`src/rtl/fpu_ss_issue_buffer.sv`:
```
// In-order issue buffer between the offload interface and the FPU controller.
// Each entry tracks commit/kill state; killed heads drain without a consumer.
module fpu_ss_issue_buffer #(
    parameter int DEPTH  = 4,
    parameter int DATA_W = 32,
    parameter int ID_W   = 4
) (
    input  logic                       clk_i,
    input  logic                       rst_i,
    input  logic                       push_valid_i,
    output logic                       push_ready_o,
    input  logic [DATA_W-1:0]          push_data_i,
    input  logic [ID_W-1:0]            push_id_i,
    output logic                       pop_valid_o,
    input  logic                       pop_ready_i,
    output logic [DATA_W-1:0]          pop_data_o,
    output logic [ID_W-1:0]            pop_id_o,
    output logic                       pop_committed_o,
    input  logic                       commit_valid_i,
    input  logic [ID_W-1:0]            commit_id_i,
    input  logic                       commit_kill_i,
    input  logic                       flush_i,
    output logic [$clog2(DEPTH+1)-1:0] count_o,
    output logic                       empty_o,
    output logic                       full_o
);
    localparam int PTR_W = $clog2(DEPTH);
    localparam int CNT_W = $clog2(DEPTH+1);

    logic [DATA_W-1:0] r_data [DEPTH];
    logic [ID_W-1:0]   r_id   [DEPTH];
    logic [DEPTH-1:0]  r_committed;
    logic [DEPTH-1:0]  r_killed;
    logic [PTR_W-1:0]  r_rptr;
    logic [PTR_W-1:0]  r_wptr;
    logic [CNT_W-1:0]  r_count;

    logic [DEPTH-1:0]  w_occupied;
    logic [DEPTH-1:0]  w_match;
    logic [PTR_W-1:0]  w_off;
    logic              w_push;
    logic              w_drain;
    logic              w_adv;
    logic              w_push_hit;

    assign count_o         = r_count;
    assign empty_o         = (r_count == '0);
    assign full_o          = (r_count == CNT_W'(DEPTH));
    assign push_ready_o    = ~full_o;
    assign pop_valid_o     = ~empty_o & ~r_killed[r_rptr];
    assign pop_data_o      = r_data[r_rptr];
    assign pop_id_o        = r_id[r_rptr];
    assign pop_committed_o = r_committed[r_rptr];

    assign w_push     = push_valid_i & push_ready_o;
    assign w_drain    = ~empty_o & r_killed[r_rptr];
    assign w_adv      = (pop_valid_o & pop_ready_i) | w_drain;
    assign w_push_hit = commit_valid_i & (commit_id_i == push_id_i);

    // An entry is live when its distance from the read pointer is below the count,
    // so commits to stale slots left behind by pops or flushes are ignored.
    always_comb begin
        w_occupied = '0;
        w_match    = '0;
        w_off      = '0;
        for (int i = 0; i < DEPTH; i++) begin
            w_off         = PTR_W'(i) - r_rptr;
            w_occupied[i] = CNT_W'(w_off) < r_count;
            w_match[i]    = w_occupied[i] & (r_id[i] == commit_id_i);
        end
    end

    always_ff @(posedge clk_i) begin
        if (rst_i || flush_i) begin
            r_rptr  <= '0;
            r_wptr  <= '0;
            r_count <= '0;
            if (rst_i) begin
                r_committed <= '0;
                r_killed    <= '0;
            end
        end else begin
            if (commit_valid_i) begin
                for (int i = 0; i < DEPTH; i++) begin
                    if (w_match[i]) begin
                        if (commit_kill_i) r_killed[i]    <= 1'b1;
                        else               r_committed[i] <= 1'b1;
                    end
                end
            end
            // The push slot is never occupied, so this write cannot clobber a commit above.
            if (w_push) begin
                r_data[r_wptr]      <= push_data_i;
                r_id[r_wptr]        <= push_id_i;
                r_committed[r_wptr] <= w_push_hit & ~commit_kill_i;
                r_killed[r_wptr]    <= w_push_hit & commit_kill_i;
                r_wptr              <= r_wptr + PTR_W'(1);
            end
            if (w_adv) r_rptr <= r_rptr + PTR_W'(1);
            case ({w_push, w_adv})
                2'b10:   r_count <= r_count + CNT_W'(1);
                2'b01:   r_count <= r_count - CNT_W'(1);
                default: r_count <= r_count;
            endcase
        end
    end
endmodule

```
`config.mk`:
```
export PLATFORM = ihp-sg13g2
export DESIGN_NAME = fpu_ss_issue_buffer
export DESIGN_NICKNAME = d
export VERILOG_FILES = /design/src/rtl/fpu_ss_issue_buffer.sv
export SDC_FILE = /design/constraint.sdc
export NUM_CORES = 1
export LEC_CHECK = 0
export BUFFER_PORTS_ARGS = -buffer_cell sg13g2_buf_1
export CAP_MARGIN = 5
export CORE_MARGIN = 20
export CORE_UTILIZATION = 30
export CTS_CLUSTER_SIZE = 6
export DETAILED_ROUTE_END_ITERATION = 8
export PLACE_DENSITY = 0.44
export SLEW_MARGIN = 10
export SYNTH_ARGS = -nofsm -noshare
export SYNTH_HDL_FRONTEND = slang
export SYNTH_SLANG_ARGS = --single-unit
```
`constraint.sdc`:
```
create_clock -name clk_i -period 1.8 [get_ports clk_i]
set_clock_uncertainty 0.2 [all_clocks]
set_input_delay 0.18 -clock clk_i [delete_from_list [all_inputs] [get_ports clk_i]]
set_output_delay 0.18 -clock clk_i [all_outputs]
set_load 0.1 [all_outputs]
```
==> flow_metrics.py, run 1 <==
metrics = {
    "run_status": {
        "status": "finished, violations left",
        "violations": "max-fanout violations",
    },
    "timing": {
        "drv_fanout": 1,
        "fin_setup_tns_ns": 0,
        "fin_crit_sh_pct": 92.52,
        "final-max-slew-violation-count": 0,
        "worst_pin_slew_ns": 0.4242,
        "fmax_ghz": 0.6005,
        "min_period_ns": 1.665,
        "final-setup-viol-count": 0,
        "hold_viol_final": 0,
        "relSlewSlack_pct": 83.08,
        "grt_setup_unrepaired": "false",
    },
    "synth": {
        "muxShareOfSynthArea_pct": 29.10,
        "ys_types": 34,
        "synth_top_area_share_pct": 56.51,
        "synth_comb_area_leader": "multiplexers",
        "synth-seq-area-share_pct": 56.51,
        "synthSimpleGateAreaFrac_pct": 4.355,
        "yosys.area.top_type": "dfrbpq_1",
        "syn_area_per_cell_um2": 26.99,
        "synthFlopType": "dfrbpq_1",
        "syn_inst": 517,
        "synth-xor-area-share_pct": 2.704,
        "synth-compound-area-share_pct": 2.676,
        "synth_warnings": 1,
        "ys_ff_latch": 161,
        "syn_area_mm2": 0.01396,
        "netlist_top_cells_area": "dfrbpq_1, mux2_1, mux4_1, buf_8, xnor2_1",
    },
    "clocking": {
        "cts_setup_buffers": 0,
        "cts_sinks": 161,
        "clock_latency_ns": 0.37,
        "clk_pin_slew_ns": 0.03,
        "cts_max_path_buffers": 3,
        "cts_tree": "done",
        "cts_buffers": 49,
        "htree_levels": 5,
        "cts_root_buf": "buf_8",
    },
    "finish": {
        "area_delta_synth_final_pct": 31.68,
        "final_area_mm2": 0.01838,
        "antenna_cells": 0,
        "final_common_cell": "tiehi",
        "layout_common_cells": "tiehi, dfrbpq_1, mux2_1",
        "num-nets-final": 915,
        "layout.cells.non_filler": 868,
        "layout-drive-gt1-share_pct": 15.32,
        "filler_cell_count": 2713,
    },
    "drt": {
        "first_pass_iters": 4,
        "post-route-drc-count": 0,
        "drt-initial-drc-count": 115,
        "avgViaCountPerCell": 5.507,
        "route.metal4.wl_um": 269,
        "vias": 4780,
        "ant_nets": 0,
        "totalWireLength_mm": 26.35,
        "wire_per_inst_um": 30.36,
        "drt-metal2-wl_mm": 13.55,
        "metal3_length_mm": 12.53,
    },
    "critical_path": {
        "reg2reg_from": "r_rptr[1]",
        "r2r_cells": 7,
        "cp.depth": 7,
        "critical_path_class": "reg2reg",
        "regToRegEndpoint": "r_committed[2]",
        "crit_slowest_cell": "dlygate4sd3_1",
        "critPathMaxFanout": 8,
        "cp.required_ns": 1.85,
        "worstPathArrival_ns": 1.72,
        "rrSetupSlack_ns": 0.13,
        "path_cells": "buf_2, o21ai_1, a221oi_1, o21ai_1, nand2b_1, a21oi_1, dlygate4sd3_1",
        "end_kind": "register",
        "critPathLaunchType": "register",
        "cp_common_cell": "o21ai_1",
        "path_delay_family": "buffers and inverters",
        "cp_num_buf_inv": 2,
        "slowest_delay_ns": 0.38,
    },
    "grt": {
        "overflow": 0,
        "grtUsageTotal_pct": 5.447,
        "grt_pass1_vias": 5642,
        "grt_pass1_wl_mm": 40.08,
        "grt_max_degree": 17,
        "antenna_found_initial": 0,
    },
    "die": {
        "num_rows": 56,
        "core_area_mm2": 0.04562,
        "fp.dieW_um": 255.7,
        "die_area_mm2": 0.06537,
        "die_h_um": 255.7,
        "start_util_pct": 30.59,
        "tapCellCount": 0,
        "top_level_ports": 91,
    },
    "placement": {
        "gp_congestion": 0.5023,
        "post-place-cells": 772,
        "place_hpwl_mm": 19.79,
        "detailed_place.area_mm2": 0.01608,
        "io_buffers": 90,
    },
    "power": {
        "p_switching_mw": 2.309,
        "p_per_area_mw_per_mm2": 603.7,
        "power.share.switching_pct": 20.81,
        "combinationalPowerShare_pct": 15.4,
        "ir_worst_vdd_mv": 6.678,
        "p_int_mw": 8.784,
        "clkPwrFrac_pct": 34.5,
        "power.leakage_nw": 1838,
        "seq_power_share_pct": 50.1,
    },
    "hold_path": {
        "hp-start": "commit_id_i[2]",
        "hold_depth": 5,
        "hold_end": "r_committed[1]",
        "hold_path_class": "in2reg",
    },
    "flow_run": {
        "maxCapViolCount": 0,
    },
}
-- routing by layer --
layer	track usage (%)	up-vias	part of all wire, %
Metal2	12.62	2154	51
Metal5	0	-	0
Metal1	-	2596	-
Metal4	0	0	1.0
Metal3	9.470	30	48
-- cells in the mapped netlist (2+ instances only) --
master	n
buf_1	8
nand2b_1	6
and2_1	4
inv_1	7
nand2_1	12
nor2_1	16
o21ai_1	11
a21oi_1	7
a22oi_1	9
nor2b_1	5
nand3_1	6
nand4_1	4
mux4_1	38
a21o_1	2
nor3_2	2
mux2_1	144
dfrbpq_1	161
xor2_1	6
a221oi_1	3
buf_2	7
or2_1	2
xnor2_1	20
nor3_1	4
a21oi_2	3
buf_4	9
buf_8	13
-- layout make-up --
| type | instances | area [µm²] | area share [%] |
|---|---|---|---|
| Inverter | 7 | 39.92 | 0.2172 |
| Tie cell | 161 | 1168 | 6.358 |
| Timing Repair Buffer | 178 | 2324 | 12.65 |
| Sequential cell | 161 | 7894 | 42.96 |
| Clock buffer | 50 | 1511 | 8.224 |
| Clock inverter | 1 | 5.443 | 0.02962 |
| Multi-Input combinational cell | 310 | 5434 | 29.57 |
-- logic make-up after synthesis --
group	after synthesis
other	1
buffers and inverters	45
and+or+nand+nor	67
muxes	182
xor gates and xnor gates	26
DFF	161
AOI/OAI and AO/OA	35
-- state kept, by name (all words and copies together), names as in the netlist, named ones only --
signal and flops:
r_committed 4, r_rptr 2, r_id 16, r_wptr 2, r_data 128, r_killed 4
count_o 3
-- repair_timing --
item                       4_1_cts  5_1_grt
hold buffers                    45        0
setup endpoints to repair       25       35
hold endpoints to repair       156        0
gates cloned                     0        0
gates resized for setup          6        7
-- worst max path at each step --
stage | start | endpoint | slack (ns)
finish | r_rptr[1] | r_committed[2] | 0.13
global route | register | pop_data_o[20] | 0.00007
CTS | register | pop_data_o[20] | -0.03
detailed placement | rst_i | r_data[0][12] | 0.20
global placement | rst_i | r_data[0][16] | 0.24
floorplan | count_o[0] | pop_valid_o | 0.01
-- worst min-delay path: stages --
cell     delay [ns]
buf_1          0.13
xor2_1         0.10
nor3_1         0.06
nand3_1        0.04
nand2_1        0.04
-- stage by stage --
stage          power [mW]  worst slack [ns]  utilization, %  hold slack [ns]
2_1_floorplan       6.716           0.01253               -          0.09466
3_3_place_gp        7.237            0.2432           35.25           0.1079
3_5_place_dp        7.258            0.1966           35.25           0.1094
4_1_cts             11.19          -0.03212           40.23         0.001945
5_1_grt             11.45        0.00007194           40.28          0.02020
6_report            11.10            0.1346           40.28          0.02421
-- power by group through the flow --
stage               registers (mW)  logic [mW]  clock network (mW)
detailed placement            5.60        1.65                   0
global placement              5.59        1.65                   0
floorplan                     5.54        1.18                   0
CTS                           5.57        1.73                3.90
finish                        5.56        1.70                3.83
global route                  5.59        1.79                4.07
Power figures use the tool's default switching activity.
==> run 2, diff against run 1 <==
- CORE_MARGIN: 20 -> not set
==> run 2 against run 1 <==
  * The flow still finishes with violations (max-fanout violations)
  * Design area up 0.65%
  * Total power up 0.23%
  * Routed wire length up 0.67%
  * Highest routed layer unchanged
  * Sequential cell count unchanged
  * Count of clock-buffer cells in the layout unchanged
==> flow_metrics.py, run 2 (same netlist as run 1, synthesis figures left out) <==
metrics = {
    "clocking": {
        "clock_latency_ns": 0.37,
        "cts_tree": "done",
        "cts_sinks": 161,
        "htree_levels": 5,
        "cts_root_buf": "buf_8",
        "cts_buffers": 49,
        "cts_max_path_buffers": 3,
        "clk_pin_slew_ns": 0.03,
    },
    "grt": {
        "grt_pass1_vias": 5527,
        "grt_max_degree": 17,
        "grt_pass1_wl_mm": 40.17,
        "overflow": 0,
        "antenna_found_initial": 0,
        "grtUsageTotal_pct": 5.721,
    },
    "timing": {
        "drv_fanout": 1,
        "relSlewSlack_pct": 83.04,
        "worst_pin_slew_ns": 0.4252,
        "fmax_ghz": 0.5796,
        "final-max-slew-violation-count": 0,
        "final-setup-viol-count": 0,
        "fin_crit_sh_pct": 95.86,
        "whs_ns": 0.03268,
        "min_period_ns": 1.725,
        "hold_viol_final": 0,
    },
    "critical_path": {
        "end_kind": "register",
        "critical_path_class": "reg2reg",
        "cp.required_ns": 1.82,
        "slowest_delay_ns": 0.45,
        "critPathMaxFanout": 5,
        "crit_slowest_cell": "dlygate4sd3_1",
        "path_cells": "mux4_1, nor2_2, nand3_1, dlygate4sd3_1, a221oi_1",
        "critPathLaunchType": "register",
        "worstPathArrival_ns": 1.75,
    },
    "flow_run": {
        "maxCapViolCount": 0,
    },
    "drt": {
        "vias": 4821,
        "first_pass_iters": 4,
        "totalWireLength_mm": 26.53,
        "drt-initial-drc-count": 158,
        "ant_nets": 0,
        "avgViaCountPerCell": 5.503,
        "post-route-drc-count": 0,
        "wire_per_inst_um": 30.28,
    },
    "placement": {
        "gp_congestion": 0.4922,
        "io_buffers": 90,
        "place_hpwl_mm": 19.70,
    },
    "finish": {
        "largest_reg_flops": 128,
        "top_regs": "r_data: 128 flops, r_id: 16 flops",
        "layout_common_cells": "tiehi, dfrbpq_1, mux2_1",
        "final_common_cell": "tiehi",
        "antenna_cells": 0,
        "area_delta_synth_final_pct": 32.54,
        "regMostFlops": "r_data",
        "filler_cell_count": 2676,
        "fin_util_pct": 40.64,
        "layout-drive-gt1-share_pct": 15.41,
        "num-nets-final": 923,
    },
    "run_status": {
        "status": "finished, violations left",
        "violations": "max-fanout violations",
    },
    "power": {
        "total_power_mw": 11.12,
        "power.leakage_nw": 1834,
        "p_per_area_mw_per_mm2": 601.2,
        "ir_worst_vdd_mv": 5.528,
    },
    "die": {
        "core_area_mm2": 0.04552,
        "tapCellCount": 0,
        "start_util_pct": 30.66,
        "num_rows": 56,
        "fp.dieW_um": 250.7,
        "top_level_ports": 91,
        "die_area_mm2": 0.06284,
        "die_h_um": 250.7,
    },
    "hold_path": {
        "hold_path_class": "in2reg",
    },
}
run 2: changes by cell type in the layout (fill, tap and decap cells not counted):
| cell | before | now |
|---|---|---|
| dfrbpq_1 | 157 | 155 |
| buf_2 | 23 | 24 |
| buf_1 | 67 | 74 |
| dlygate4sd3_1 | 45 | 46 |
| buf_4 | 15 | 8 |
| dfrbpq_2 | 4 | 6 |
| buf_8 | 62 | 68 |
run 2: layout make-up:
class                           instances  area, µm²  area share [%]
Tie cell                              161       1168           6.317
Inverter                                7      39.92          0.2158
Timing Repair Buffer                  186       2440           13.19
Multi-Input combinational cell        310       5434           29.38
Sequential cell                       161       7898           42.70
Clock inverter                          1      5.443         0.02943
Clock buffer                           50       1511           8.171
run 2: report_power, final:
group          switching, mW  internal, mW
Clock                   1.20          2.64
Sequential             0.158          5.40
Combinational          0.965         0.758
run 2: worst max-delay path: cells and delay by family, from the launching register on:
family                 cells  cell delay, ns
muxes                      1            0.27
buffers and inverters      1            0.45
and+or+nand+nor            2            0.30
AOI/OAI and AO/OA          1            0.16
DFF                        1            0.20
run 2: path summary, 6_finish.rpt:
check	startpoint	end	slack [ns]	cells past startpoint
setup / recovery	r_rptr[0]	count_o[2]	0.07	5
hold / removal	commit_id_i[2]	r_killed[1]	0.03	5
setup reg to reg	r_rptr[0]	count_o[2]	0.07	5
hold reg to reg	r_data[0][21]	r_data[0][21]	0.11	1
run 2: through the flow:
stage          cell area, µm²  std cells  setup slack, ns    TNS, ns
2_1_floorplan           15140        677          0.01253          0
3_3_place_gp            16190        777           0.2063          0
3_5_place_dp            16190        777           0.2137          0
4_1_cts                 18480        874          0.03845          0
5_1_grt                 18500        876        -0.004251  -0.004251
6_report                18500        876          0.07453          0
run 2: metal layers:
layer	GRT usage, %	wire [µm]	vias up
Metal5	0	0	-
Metal3	9.955	12670	30
Metal1	-	-	2621
Metal4	0	153	0
Metal2	13.19	13710	2170
run 2: what timing repair did:
action | CTS | global route
hold buffers | 46 | 0
endpoints found under the setup margin | 30 | 3
setup buffers | 0 | 2
gates resized for setup | 6 | 3
endpoints found under the hold margin | 155 | 0
pin swaps | 0 | 0
==> run 3, diff against run 2 <==
- CORE_UTILIZATION: 30 -> 58
- GPL_ROUTABILITY_DRIVEN: not set -> 0
- PLACE_DENSITY: 0.44 -> 0.79
==> run 3 against run 2 <==
  * Total power decreased by 0.54%
  * First-iteration DRC count rose by 49%
  * Highest routed layer is now Metal5
  * Register-to-register slack better by 0.03 ns
  * The flow still finishes with violations (max-fanout violations)
  * Setup slack improved by 0.0081 ns
  * Largest cell class unchanged
  * Hold slack worse by 0.0072 ns
  * Global-route usage increased by 3.6 points
  * Sequential cell count did not move
  * Count of clock-buffer cells in the layout unchanged
  * Routed wire length down 6.8%
  * Critical path depth down 2
==> flow_metrics.py, run 3 (same netlist as run 1, synthesis figures left out) <==
metrics = {
    "finish": {
        "layout_common_cells": "tiehi, dfrbpq_1, mux2_1",
        "layout-drive-gt1-share_pct": 14.50,
        "num-nets-final": 916,
        "regMostFlops": "r_data",
        "fin_util_pct": 78.18,
        "final_area_mm2": 0.01827,
        "final_common_cell": "tiehi",
        "top_regs": "r_data: 128 flops, r_id: 16 flops",
        "layout.cells.non_filler": 869,
        "antenna_cells": 0,
        "largest_reg_flops": 128,
        "area_delta_synth_final_pct": 30.92,
    },
    "grt": {
        "grtUsageTotal_pct": 9.314,
        "grt_pass1_wl_mm": 38.60,
        "grt_pass1_vias": 5537,
        "antenna_found_initial": 0,
        "grt_max_degree": 17,
        "overflow": 0,
    },
    "drt": {
        "drt-initial-drc-count": 235,
        "post-route-drc-count": 0,
        "route.metal4.wl_um": 517,
        "ant_nets": 0,
        "wire_per_inst_um": 28.44,
        "totalWireLength_mm": 24.72,
        "drt-metal2-wl_mm": 13.85,
        "metal3_length_mm": 10.33,
        "vias": 4987,
        "avgViaCountPerCell": 5.739,
        "first_pass_iters": 4,
    },
    "placement": {
        "post-place-cells": 773,
        "io_buffers": 90,
        "detailed_place.area_mm2": 0.01601,
        "place_hpwl_mm": 18.13,
    },
    "critical_path": {
        "r2r_cells": 6,
        "reg2reg_from": "r_rptr[0]",
        "end_kind": "output port",
        "crit_path_start": "r_rptr[0]",
        "cp.required_ns": 1.42,
        "critPathMaxFanout": 8,
        "critPathLaunchType": "register",
        "critical_path_class": "reg2out",
        "crit_path_end": "pop_committed_o",
        "worstPathArrival_ns": 1.34,
        "rrSetupSlack_ns": 0.10,
        "regToRegEndpoint": "count_o[2]",
    },
    "timing": {
        "final-max-slew-violation-count": 0,
        "fin_setup_tns_ns": 0,
        "grt_setup_unrepaired": "false",
        "min_period_ns": 1.717,
        "final-setup-viol-count": 0,
        "drv_fanout": 1,
        "relSlewSlack_pct": 82.87,
        "hold_viol_final": 0,
        "fmax_ghz": 0.5823,
        "whs_ns": 0.02551,
        "fin_crit_sh_pct": 95.41,
        "worst_pin_slew_ns": 0.4296,
    },
    "power": {
        "power.share.switching_pct": 20.84,
        "ir_worst_vdd_mv": 5.309,
        "seq_power_share_pct": 50.4,
        "power.leakage_nw": 482.9,
        "clkPwrFrac_pct": 34.5,
        "p_per_area_mw_per_mm2": 605.3,
        "p_int_mw": 8.755,
        "combinationalPowerShare_pct": 15.1,
        "p_switching_mw": 2.305,
    },
    "flow_run": {
        "maxCapViolCount": 0,
    },
    "die": {
        "die_h_um": 190.1,
        "tapCellCount": 0,
        "die_area_mm2": 0.03615,
        "num_rows": 40,
        "fp.dieW_um": 190.1,
        "top_level_ports": 91,
        "core_area_mm2": 0.02337,
        "start_util_pct": 59.72,
    },
    "clocking": {
        "clk_pin_slew_ns": 0.03,
        "cts_max_path_buffers": 3,
        "htree_levels": 5,
        "cts_tree": "done",
        "cts_sinks": 161,
        "clock_latency_ns": 0.37,
        "cts_buffers": 49,
        "cts_root_buf": "buf_8",
    },
    "run_status": {
        "violations": "max-fanout violations",
        "status": "finished, violations left",
    },
    "hold_path": {
        "hold_path_class": "in2reg",
    },
}
[run 3: cell count changes in the layout (fill, tap and decap cells not counted)]
cell,change
buf_8,-8
buf_2,+5
buf_4,-5
buf_1,+3
dfrbpq_1,+2
dfrbpq_2,-2
dlygate4sd3_1,-2
nor2_1,-1
nor2_2,+1
[run 3: what timing repair did]
| action | CTS | global route |
|---|---|---|
| resized for setup | 2 | 4 |
| endpoints found under the setup margin | 15 | 3 |
| hold buffers | 45 | 0 |
| setup buffers | 0 | 1 |
| pin swaps | 0 | 1 |
| endpoints found under the hold margin | 156 | 0 |
[run 3: stage by stage]
stage / worst slack [ns] / total power [mW]
floorplan: 0.01253 / 6.716
global placement: 0.1850 / 7.177
detailed placement: 0.1798 / 7.221
CTS: 0.04750 / 11.09
global route: 0.003990 / 11.37
finish: 0.08267 / 11.06
[run 3: area by class of cell]
type                       instances  area [µm²]
timing repair buffer             179        2214
tie                              161        1168
clock buffer                      50        1511
inverter                           7       39.92
sequential                       161        7894
multi-input combinational        310        5438
fill                             844        5098
clock inverter                     1       5.443
[run 3: layer usage]
metal / track usage (%) / up-vias / part of all wire [%]
Metal4: 0 / 2 / 2.1
Metal1: - / 2616 / -
Metal2: 24.55 / 2294 / 56
Metal3: 13.89 / 75 / 42
Metal5: 0 / - / 0.073
[run 3: worst max-delay path: stages, from the launching register on]
cell and delay, ns:
dfrbpq_1 0.20, buf_1 0.20, mux4_1 0.28, buf_1 0.30
[run 3: worst min-delay path by stage]
stage,depth (start not counted),endpoint,slack (ns),from
global route,4,r_killed[2],0.04,flush_i
finish,4,r_committed[3],0.03,flush_i
global placement,1,r_data[1][17],0.11,r_data[1][17]
CTS,4,r_killed[2],0.0002,flush_i
floorplan,2,r_killed[1],0.09,r_killed[1]
detailed placement,1,r_data[2][30],0.11,r_data[2][30]
[run 3: power by group through the flow]
| stage | sequential (mW) | clock [mW] | combinational (mW) |
|---|---|---|---|
| 3_3_place_gp | 5.58 | 0 | 1.60 |
| 3_5_place_dp | 5.61 | 0 | 1.61 |
| 4_1_cts | 5.57 | 3.84 | 1.68 |
| 6_report | 5.57 | 3.82 | 1.67 |
| 2_1_floorplan | 5.54 | 0 | 1.18 |
| 5_1_grt | 5.60 | 4.01 | 1.75 |
